[config.mk]
export PLATFORM = asap7
export DESIGN_NAME = mem_sram_bridge_flat
export DESIGN_NICKNAME = d
export VERILOG_FILES = /design/src/rtl/mem_sram_bridge_if.sv /design/src/rtl/mem_sram_bridge.sv /design/src/flat_wrapper.sv
export SDC_FILE = /design/constraint.sdc
export NUM_CORES = 1
export LEC_CHECK = 0
export BUFFER_PORTS_ARGS = -buffer_cell BUFx2_ASAP7_75t_R
export CAP_MARGIN = 20
export CORE_ASPECT_RATIO = 0.8
export CORE_UTILIZATION = 49
export CORNER = TC
export DETAILED_ROUTE_END_ITERATION = 12
export HOLD_SLACK_MARGIN = 5.0
export MAX_ROUTING_LAYER = M5
export PLACE_DENSITY = 0.76
export SKIP_CTS_REPAIR_TIMING = 1
export SLEW_MARGIN = 20
export SYNTH_ARGS = -nofsm -noshare
export SYNTH_HDL_FRONTEND = slang
export SYNTH_SLANG_ARGS = --single-unit
[constraint.sdc]
# times in ps, capacitances in fF
create_clock -name clk -period 328 [get_ports clk]
set_clock_uncertainty 5 [all_clocks]
set_input_delay 32.8 -clock clk [delete_from_list [all_inputs] [get_ports clk]]
set_output_delay 32.8 -clock clk [all_outputs]
set_load 0.5 [all_outputs]
[src/rtl/mem_sram_bridge_if.sv]
// Native minrv32 memory-port handshake between the core (master) and a memory stage (slave).
interface mem_sram_bridge_if;
   logic        mem_valid;
   logic        mem_instr;
   logic [31:0] mem_addr;
   logic [31:0] mem_wdata;
   logic [3:0]  mem_wstrb;
   logic        mem_ready;
   logic [31:0] mem_rdata;
   logic        mem_err;

   modport master (
      output mem_valid, mem_instr, mem_addr, mem_wdata, mem_wstrb,
      input  mem_ready, mem_rdata, mem_err
   );

   modport slave (
      input  mem_valid, mem_instr, mem_addr, mem_wdata, mem_wstrb,
      output mem_ready, mem_rdata, mem_err
   );
endinterface

[src/rtl/mem_sram_bridge.sv]
// Single-outstanding bridge from the minrv32 memory port onto a synchronous byte-lane SRAM,
// with programmable wait states, error completion for illegal requests and a debug error counter.
module mem_sram_bridge #(
   parameter logic [31:0] ADDR_BASE   = 32'h0001_0000,
   parameter int          MEM_WORDS   = 4096,
   localparam int         AW          = $clog2(MEM_WORDS),
   parameter int          WAIT_STATES = 1
) (
   input  logic              clk,
   input  logic              resetn,
   mem_sram_bridge_if.slave  mem,
   output logic              sram_en,
   output logic [3:0]        sram_we,
   output logic [AW-1:0]     sram_addr,
   output logic [31:0]       sram_wdata,
   input  logic [31:0]       sram_rdata,
   output logic [7:0]        err_count
);

   typedef enum logic [2:0] {S_IDLE, S_ACCESS, S_WAIT, S_RESP, S_ERR} state_t;

   localparam logic [31:0] WIN_BYTES = 32'(4 * MEM_WORDS);
   localparam logic [3:0]  WS        = 4'(WAIT_STATES);

   state_t      state, state_nx;
   logic [31:0] off;
   logic        req_err;
   logic [3:0]  wstrb_q;
   logic [3:0]  wcnt;
   logic [31:0] rdata_q;
   logic [31:0] rdata_r;
   logic        ready_r;
   logic        err_r;
   logic        first_wait;

   // Unsigned offset: addresses below the window wrap to huge values and fail the range test.
   assign off     = mem.mem_addr - ADDR_BASE;
   assign req_err = (off >= WIN_BYTES) || (mem.mem_addr[1:0] != 2'b00) ||
                    (mem.mem_instr && (mem.mem_wstrb != 4'h0));

   assign first_wait = (state == S_WAIT) && (wcnt == WS);

   always_comb begin
      state_nx = state;
      case (state)
         S_IDLE:   if (mem.mem_valid) state_nx = req_err ? S_ERR : S_ACCESS;
         S_ACCESS: state_nx = (WAIT_STATES > 0) ? S_WAIT : S_RESP;
         S_WAIT:   if (wcnt <= 4'd1) state_nx = S_RESP;
         S_RESP:   state_nx = S_IDLE;
         S_ERR:    state_nx = S_IDLE;
         default:  state_nx = S_IDLE;
      endcase
   end

   always_ff @(posedge clk or negedge resetn) begin
      if (!resetn) begin
         state      <= S_IDLE;
         sram_en    <= 1'b0;
         sram_we    <= 4'h0;
         sram_addr  <= '0;
         sram_wdata <= 32'h0;
         wstrb_q    <= 4'h0;
         wcnt       <= 4'h0;
         rdata_q    <= 32'h0;
         rdata_r    <= 32'h0;
         ready_r    <= 1'b0;
         err_r      <= 1'b0;
         err_count  <= 8'h00;
      end else begin
         state   <= state_nx;
         sram_en <= (state_nx == S_ACCESS);
         sram_we <= (state_nx == S_ACCESS) ? mem.mem_wstrb : 4'h0;
         ready_r <= (state_nx == S_RESP) || (state_nx == S_ERR);
         err_r   <= (state_nx == S_ERR);

         if (state == S_IDLE && mem.mem_valid) wstrb_q <= mem.mem_wstrb;
         if (state_nx == S_ACCESS) begin
            sram_addr  <= off[AW+1:2];
            sram_wdata <= mem.mem_wdata;
         end

         if (state == S_ACCESS)    wcnt <= WS;
         else if (state == S_WAIT) wcnt <= wcnt - 4'd1;

         if (first_wait) rdata_q <= sram_rdata;

         // The last WAIT cycle may also be the capture cycle, so forward the SRAM word directly.
         if ((WAIT_STATES > 0) && (state_nx == S_RESP) && (wstrb_q == 4'h0))
            rdata_r <= first_wait ? sram_rdata : rdata_q;
         else
            rdata_r <= 32'h0;

         if (state_nx == S_ERR && err_count != 8'hFF) err_count <= err_count + 8'd1;
      end
   end

   assign mem.mem_ready = ready_r;
   assign mem.mem_err   = err_r;
   // With no wait states the SRAM word only exists during RESP, so it bypasses the register.
   assign mem.mem_rdata = ((WAIT_STATES == 0) && (state == S_RESP) && (wstrb_q == 4'h0)) ?
                          sram_rdata : rdata_r;

endmodule
[src/flat_wrapper.sv]
// flat-port wrapper written by rule: the top's interface ports become plain ports
module mem_sram_bridge_flat 
#(
   parameter logic [31:0] ADDR_BASE   = 32'h0001_0000,
   parameter int          MEM_WORDS   = 4096,
   localparam int         AW          = $clog2(MEM_WORDS),
   parameter int          WAIT_STATES = 1
)
  (clk, resetn, sram_en, sram_we, sram_addr, sram_wdata, sram_rdata, err_count, mem_mem_valid, mem_mem_instr, mem_mem_addr, mem_mem_wdata, mem_mem_wstrb, mem_mem_ready, mem_mem_rdata, mem_mem_err);
  mem_sram_bridge_if mem_i ();
  input  logic clk;
  input  logic resetn;
  output logic sram_en;
  output logic [3:0] sram_we;
  output logic [AW-1:0] sram_addr;
  output logic [31:0] sram_wdata;
  input  logic [31:0] sram_rdata;
  output logic [7:0] err_count;
  input wire logic [$bits(mem_i.mem_valid)-1:0] mem_mem_valid;
  input wire logic [$bits(mem_i.mem_instr)-1:0] mem_mem_instr;
  input wire logic [$bits(mem_i.mem_addr)-1:0] mem_mem_addr;
  input wire logic [$bits(mem_i.mem_wdata)-1:0] mem_mem_wdata;
  input wire logic [$bits(mem_i.mem_wstrb)-1:0] mem_mem_wstrb;
  output wire logic [$bits(mem_i.mem_ready)-1:0] mem_mem_ready;
  output wire logic [$bits(mem_i.mem_rdata)-1:0] mem_mem_rdata;
  output wire logic [$bits(mem_i.mem_err)-1:0] mem_mem_err;
  assign mem_i.mem_valid = mem_mem_valid;
  assign mem_i.mem_instr = mem_mem_instr;
  assign mem_i.mem_addr = mem_mem_addr;
  assign mem_i.mem_wdata = mem_mem_wdata;
  assign mem_i.mem_wstrb = mem_mem_wstrb;
  assign mem_mem_ready = mem_i.mem_ready;
  assign mem_mem_rdata = mem_i.mem_rdata;
  assign mem_mem_err = mem_i.mem_err;
  mem_sram_bridge #(.ADDR_BASE(ADDR_BASE), .MEM_WORDS(MEM_WORDS), .WAIT_STATES(WAIT_STATES)) u_core (.clk(clk), .resetn(resetn), .mem(mem_i), .sram_en(sram_en), .sram_we(sram_we), .sram_addr(sram_addr), .sram_wdata(sram_wdata), .sram_rdata(sram_rdata), .err_count(err_count));
endmodule
* Word-level counts from Yosys, hierarchy flattened
Index checks and enable logic that the tools add are counted.
Storage, ports and cells: output and inout port bits 91, memory bits (writable) 0, flip-flop bits (word level) 134, ROM bits 0, memories kept 0, logic and storage cells 46, bits in latches 0, bits of input ports 104
Operators by class: div/mod/pow operators 0, $mul 0, $lt $le $gt $ge 2, reduce and logical (&&, ||, !) cells 13, shifts and indexed selects 0, muxes and demuxes 9, bitwise logic cells 0, equality and inequality tests 7, add/sub/neg operators 3
Operators with widths (number):
- 32-bit 2-to-1 mux | 2
- 32-bit by 15-bit greater-or-equal comparator with 1-bit output (second input constant) | 1
- 32-bit by 17-bit subtractor with 32-bit output (second input constant) | 1
- 4-bit 2-to-1 mux | 3
- 3-bit 2-to-1 mux | 3
- 3-bit one-hot mux with 3 select lines | 1
- 8-bit by 1-bit adder with 8-bit output (second input constant) | 1
- 8-bit != test (second input constant) | 1
- 3-bit by 1-bit equality test with 1-bit output (second input constant) | 2
- 3-bit by 2-bit equality test with 1-bit output (second input constant) | 2
- 1-bit logical AND | 5
- 4-bit by 1-bit equality test with 1-bit output (second input constant) | 1
- 4-bit by 1-bit <= comparator with 1-bit output (second input constant) | 1
- 4-bit zero test | 1
- 2-bit nonzero test | 2
- 4-bit nonzero test | 1
- 4-bit by 1-bit subtractor with 4-bit output (second input constant) | 1
- 3-bit equality test (second input constant) | 1
- 3-bit zero test | 1
- 1-bit logical OR | 3

* Logic depth before layout (Yosys ltp)
Gate-level depths: netlist (run 1).
word-level depth 10, mapped depth 7, gate-level depth less buffers 6

* Least setup slack after synthesis (run 1)
Ideal clock, no wire load.
kind input to register, start in mem_mem_addr[20], end reg u_core.sram_wdata[4], buffers on the path 1, data arrival time 284.2 ps, setup time 18.8 ps, cell stages on the path 7, data required time 304.2 ps, slack 20.0 ps, path through OR5x2 OR4x1 AOI22x1 AND5x2 BUFx6f AND2x2 AO21x2
Between the ends: cells in the longest elaborated chain, start to end 8
RTL lines:
- from (decl) | line flat_wrapper.sv:21 | input wire logic [$bits(mem_i.mem_addr)-1:0] mem_mem_addr;
- 32-bit by 17-bit subtractor with 32-bit output | line mem_sram_bridge.sv:37 | assign off = mem.mem_addr - ADDR_BASE;
- 32-bit by 15-bit greater-or-equal comparator with 1-bit output | line mem_sram_bridge.sv:38 | assign req_err = (off >= WIN_BYTES) || (mem.mem_addr[1:0] != 2'b00) ||
- 1-bit logical OR (2 in series) | line mem_sram_bridge.sv:38
- 3-bit 2-to-1 mux (2 in series) | line mem_sram_bridge.sv:46 | S_IDLE: if (mem.mem_valid) state_nx = req_err ? S_ERR : S_ACCESS;
- 3-bit one-hot mux with 3 select lines | line mem_sram_bridge.sv:45 | case (state)
- 3-bit by 1-bit equality test with 1-bit output | line mem_sram_bridge.sv:77 | if (state_nx == S_ACCESS) begin
- to (signal assigned) | line mem_sram_bridge.sv:79 | sram_wdata <= mem.mem_wdata;
- to (decl) | line mem_sram_bridge.sv:15 | output logic [31:0] sram_wdata,
Every way passes these cells. A chain may end at the register's enable or synchronous reset.

* Final worst setup path (run 1)
start reg u_core.state[1], end reg u_core.rdata_q[6]
Between the ends: cells in the longest elaborated chain, start to end 3
RTL lines:
- from (decl) | line mem_sram_bridge.sv:25 | state_t state, state_nx;
- from (signal assigned) | line mem_sram_bridge.sv:70 | state <= state_nx;
- 3-bit by 2-bit equality test with 1-bit output | line mem_sram_bridge.sv:41 | assign first_wait = (state == S_WAIT) && (wcnt == WS);
- 1-bit logical AND | line mem_sram_bridge.sv:41
- 32-bit 2-to-1 mux
- to (signal assigned) | line mem_sram_bridge.sv:85 | if (first_wait) rdata_q <= sram_rdata;
- to (decl) | line mem_sram_bridge.sv:30 | logic [31:0] rdata_q;
Every way passes these cells.

==> metrics.txt, run 1 <==
CP top delay family simple AND/OR/NAND/NOR gates; clock transition at the registers of the reported paths approximately 15 ps; Crit-path slowest cell DFFASRHQNx1; Initial Util about half; CP Cell Sequence INVx1, AND2x2, AND3x1, NAND2x1, BUFx10, NAND2x1, OA21x2, BUFx2; reg2reg setup slack about 15 ps; pins over their slew limit 0; post-placement cell count about 950; Mean Syn Cell Area 0.158 um2; worst setup path end u_core.rdata_q[6]; Crit path largest cell delay 60 ps; warnings from Yosys 1; total CTS buffers 17; WP depth 8; most frequent cell on the critical path NAND2x1; Row Count 43; die area ~230 um2; area of the multi-input gates 28.4 um2; Vias/cell approximately 6.0; Finish-stage setup viols 0; largest family of logic cells by synthesized area compound AO/OA/AOI/OAI gates; # IOs 195; remaining antenna violation count 0; reg2reg end u_core.rdata_q[6]; global-route wire length before repair about 2.8 mm; Area Overhead vs Synth 47.7%; Yosys reg bits about 130; total grt overflow 0; Worst-Skew Late Latency slightly above 80 ps; fin cells approximately 1200; vias in the first global route 6048; Hold Crit Class input pin to flip-flop; largest net degree at the start of global routing 61; WP buf/inv 3; share of layout cells above drive strength 1 56.5%; f_max ~3200 MHz; type of the worst setup path flip-flop to flip-flop; IO buf count 194; final setup TNS 0 ps; crit-path max FO 58; crit path launch type flip-flop; die span in y 13.9 um; Final Hold Viols 7; Seq/Total Area, Yosys just under 60%; Leakage Power between 100 and 150 nW; routed wire length around 1.9 mm; MaxCap Viol Count 0; Initial DRT Pass Iterations 4; Slew HR ~65%; Hold Slack -15.0 ps; Final Core Density between 70% and 80%; top-count cell post-synth DFFASRHQNx1; cell accounting for the most synthesized area DFFASRHQNx1; CTS tree done; Simple-Gate Fraction of Synth Area 15.4%; post-synthesis xor/xnor area fraction about 1.5%; die width roughly 17 um; vias post-DR slightly above 7000; worst slew pin tran between 100 and 150 ps; compound-gate portion of the synthesized area between 10% and 20%; level count of the clock H-tree 4; area share of the largest cell type after synthesis between 50% and 60%; reg2reg path depth 8; DRC 0; core area approximately 170 um2; Setup crit start u_core.state[1]; M3 WL 989 um; list of most frequent post-synthesis cells DFFASRHQNx1 (133), INVx1 (105), AND2x2 (52); Adder-Cell Fraction of Synth Area 0%; Pwr per Cell Area 7620 nW/um2; crit share post-route between 90 and 100%; Avg WL per Cell 1.65 um; Total Power slightly below 0.001 W; Global Route Usage Sum 11.8%; Clk Tree Root Cell BUFx4; failing checks hold timing; M2 WL between 600 and 700 um; Register Area 50.4 um2; detailed-routed wire length on M4 196 um; Worst setup EP type flip-flop; First DRT Iteration DRCs 150; Inserted Diodes 0; fin nets 1183; Crit Reg-Reg Startpoint u_core.state[1]; final period demand of the worst path ~310 ps; cell area after synthesis about 86 um2; cell count after synthesis roughly 550; clock net sink count approximately 130; RSZ-0062 raised after global routing no; Clock Tree Buf Depth 2; Post-DP HPWL about 1.3 mm; top_reg_cell synth DFFASRHQNx1; ys async rst share 100%; synth top area cells DFFASRHQNx1 (58%), INVx1 (5.3%), AND2x2 (5.3%); gpl congestion 0.584; CP arrival about 370 ps; status complete, but fails checks; Req. time, crit path 386 ps; maximum VDD drop ~4.0 mV; Fill cells 802; Yosys cell types 33
==> routing by layer <==
layer / up-vias / track usage, % / share of wire, %
M1: 2682 / - / -
M2: 3735 / 19.2 / 32
M3: 479 / 17.7 / 51
M4: 140 / 3.21 / 10
M5: 0 / 4.61 / 7.0
M6: 0 / - / 0
M7: - / - / 0
==> power by group <==
part | switching [W] | internal, W | total (W) | leakage [nW]
combinational | 0.0000718 | 0.0000943 | 0.000166 | 79.4
sequential | 0.0000252 | 0.000310 | 0.000335 | 19.2
clock | 0.000221 | 0.000249 | 0.000470 | 7.10
==> logic make-up after synthesis <==
group	Yosys count
simple gates	143
flops	133
compound gates	131
xor+xnor	8
other cells	1
buf+inv	130
==> layout by cell type (no fill, tap or decap), types with 3 or more instances in the layout <==
cell type	instances
OR2x2	5
NAND2x1	37
AO21x1	16
NOR2x1	9
AND3x1	6
AND4x1	7
OR3x1	7
DFFASRHQNx1	133
BUFx10	17
OR4x1	10
OA21x2	35
OR2x4	3
AND2x2	52
XNOR2x2	7
OA211x2	32
INVx1	105
BUFx6f	4
TIEHIx1	133
INVx6	3
AOI21x1	3
BUFx2	389
BUFx3	10
INVx5	5
AO21x2	39
==> sequential cells by signal (all words and copies together), names as in the netlist <==
signal / cells
u_core.err_count: 8
u_core.mem.mem_err: 1
u_core.mem.mem_rdata: 32
u_core.mem.mem_ready: 1
u_core.rdata_q: 32
u_core.sram_addr: 12
u_core.sram_en: 1
u_core.sram_wdata: 32
u_core.sram_we: 4
u_core.state: 2
u_core.wcnt: 4
u_core.wstrb_q: 4
==> stage by stage <==
stage          setup slack (ps)  instance area [um2]
3_5_place_dp              -18.0                  108
5_1_grt                    3.11                  128
3_3_place_gp              -14.9                  108
2_1_floorplan              20.0                 92.1
4_1_cts                    30.5                  113
6_report                   15.1                  128
==> layout make-up <==
cell class | instances | share of cell area, %
clock inverter | 14 | 1.47
tap | 86 | 1.97
timing repair buffer | 406 | 23.8
inverter | 106 | 3.69
tie | 133 | 4.56
sequential | 133 | 39.5
clock buffer | 18 | 2.78
multi-input combinational | 282 | 22.2
==> worst min-delay path, delay by kind of cell <==
family                 cells  cell delay [ps]
AO/OA/AOI/OAI              1               19
AND/OR/NAND/NOR            1               19
buffers and inverters      1               15
==> worst min path at each step <==
stage | start | to | slack, ps | cells after the start
6_report | mem_mem_addr[13] | u_core.sram_addr[11] | -15 | 3
5_1_grt | mem_mem_addr[12] | u_core.sram_addr[10] | -21 | 3
4_1_cts | mem_mem_wstrb[3] | u_core.sram_we[3] | -36 | 2
3_5_place_dp | mem_mem_wstrb[3] | u_core.sram_we[3] | 55 | 2
3_3_place_gp | mem_mem_wstrb[3] | u_core.sram_we[3] | 55 | 2
2_1_floorplan | resetn | u_core.err_count[0] | 7 | 0
Note: power is estimated with default switching activity, not from simulation.
==> run 2, diff against run 1 <==
Settings changed: PLACE_DENSITY 0.76 to 0.85.
==> metrics.txt, run 2 (synthesis gave the netlist of run 1 again) <==
status complete, but fails checks; failing checks hold timing, setup timing; crit share post-route 101%; type of the worst setup path flip-flop to flip-flop; Total Power between 0.001 and 0.0015 W; Worst setup EP type flip-flop; total CTS buffers 17; Worst-Skew Late Latency between 80 and 90 ps; Req. time, crit path 387 ps; Initial Util between 50% and 60%; reg2reg path depth 7; core area approximately 170 um2; clock power share 49.7%; vias post-DR a little over 7000; Comb pwr share roughly 17%; crit path launch type flip-flop; fin nets approximately 1200; Hold Slack -17.3 ps; global-route wire length before repair approximately 2.7 mm; reg2reg end u_core.mem.mem_rdata[15]; internal power ~0.00068 W; Area Overhead vs Synth 48.3%; Clk Tree Root Cell BUFx4; Slew HR about a third; Clock Tree Buf Depth 2; Sw Pwr 0.000324 W; maximum VDD drop 4.29 mV; cell area after layout 128 um2; remaining antenna violation count 0; final period demand of the worst path between 300 and 400 ps; Placed Area 108 um2; total grt overflow 0; # IOs ~200; commonest non-fill, non-tap cell in the layout BUFx2; CP Cell Sequence INVx1, AND2x2, AND3x1, NAND2x1, BUFx24, NAND2x1, OA211x2; die area 234 um2; clock net sink count 133; die span in y approximately 14 um; Hold Crit Class input pin to flip-flop; most frequent cell on the critical path NAND2x1; IO buf count 194; gpl congestion approximately 0.60; f_max 3020 MHz; crit-path max FO 96; Post-DP HPWL 1.28 mm; Hold Path Stages 3; register share of total power 33.5%; most frequent cells in the layout BUFx2 (390), DFFASRHQNx1 (133), TIEHIx1 (133); DRC 0; final setup margin -3.15 ps; final setup TNS -6.07 ps; CP arrival 390 ps; clock transition at the registers of the reported paths roughly 16 ps; routed wire length 2.02 mm; MaxCap Viol Count 0; Vias/cell ~6.1; Fill cells approximately 700; Initial DRT Pass Iterations 5; Global Route Usage Sum between 10% and 20%; die width 16.8 um; Inserted Diodes 0; Crit Reg-Reg Startpoint u_core.state[1]; vias in the first global route 5764; CTS tree done; Finish-stage setup viols 4; switch share about a third; Row Count 43; First DRT Iteration DRCs between 150 and 200; Final Hold Viols 5; Hold EP u_core.sram_wdata[4]; largest net degree at the start of global routing 97; Avg WL per Cell roughly 1.7 um; Crit path largest cell delay roughly 61 ps; worst slew pin tran roughly 210 ps; share of layout cells above drive strength 1 56.7%; hold_sp mem_mem_wdata[4]; Pwr per Cell Area 7820 nW/um2; level count of the clock H-tree 4; Leakage Power about 110 nW; Setup WS pre-CTS -3.04 ps; pins over their slew limit 0; Crit-path slowest cell DFFASRHQNx1; reg2reg setup slack -3 ps
[run 2: cell types whose count changed in the layout (fill, tap and decap cells not counted)]
cell and delta:
BUFx2 +1, BUFx24 +1, BUFx3 -1, INVx3 -1
INVx4 -2, INVx5 -2, INVx6 +3, NAND2x1 -3
NAND2x2 +3
[run 2: metrics by stage]
step / cells / hold slack [ps] / utilization (%)
4_1_cts: 980 / -38.8 / 66.1
3_5_place_dp: 948 / 52.4 / 62.8
6_report: 1177 / -17.3 / 74.5
3_3_place_gp: 948 / 52.9 / 62.8
5_1_grt: 1177 / -22.6 / 74.5
2_1_floorplan: 678 / 6.64 / -
[run 2: power by group through the flow]
stage / clock, W / sequential [W] / combinational [W]
floorplan: 0 / 0.000337 / 0.0000726
global placement: 0 / 0.000341 / 0.000129
detailed placement: 0 / 0.000341 / 0.000130
CTS: 0.000499 / 0.000335 / 0.000131
global route: 0.000514 / 0.000336 / 0.000178
finish: 0.000497 / 0.000335 / 0.000169
[run 2: metal layers]
metal	vias up	wire length (um)	track usage, %
M7	-	0	-
M6	0	0	-
M5	0	133	4.05
M4	148	202	3.91
M3	523	1030	17.4
M2	3795	648	18.9
M1	2680	-	-
[run 2: worst max-delay path by stage]
stage                      from                        to  slack, ps  depth (start not counted)
2_1_floorplan  mem_mem_addr[20]      u_core.sram_wdata[4]         20                          7
3_3_place_gp   mem_mem_addr[20]      u_core.sram_wdata[2]         -2                          8
3_5_place_dp   mem_mem_addr[20]      u_core.sram_wdata[2]         -3                          8
4_1_cts         u_core.state[1]  u_core.mem.mem_rdata[13]         24                          7
5_1_grt         u_core.state[1]  u_core.mem.mem_rdata[15]        -10                          7
6_report        u_core.state[1]  u_core.mem.mem_rdata[15]         -3                          7
[run 2: worst max-delay path: cells and delay by family (launching register included)]
kind	cells	cell delay (ps)
flops	1	61
compound gates	1	34
simple gates	4	123
buf+inv	2	61
[run 2: area by class of cell]
| class | count | area [um2] | area share [%] |
|---|---|---|---|
| Timing Repair Buffer | 405 | 30.3 | 23.7 |
| Tie cell | 133 | 5.82 | 4.54 |
| Inverter | 106 | 4.71 | 3.68 |
| Sequential cell | 133 | 50.4 | 39.4 |
| Multi-Input combinational cell | 282 | 28.5 | 22.3 |
| Clock buffer | 20 | 3.92 | 3.06 |
| Clock inverter | 12 | 1.78 | 1.39 |
| Tap cell | 86 | 2.51 | 1.96 |
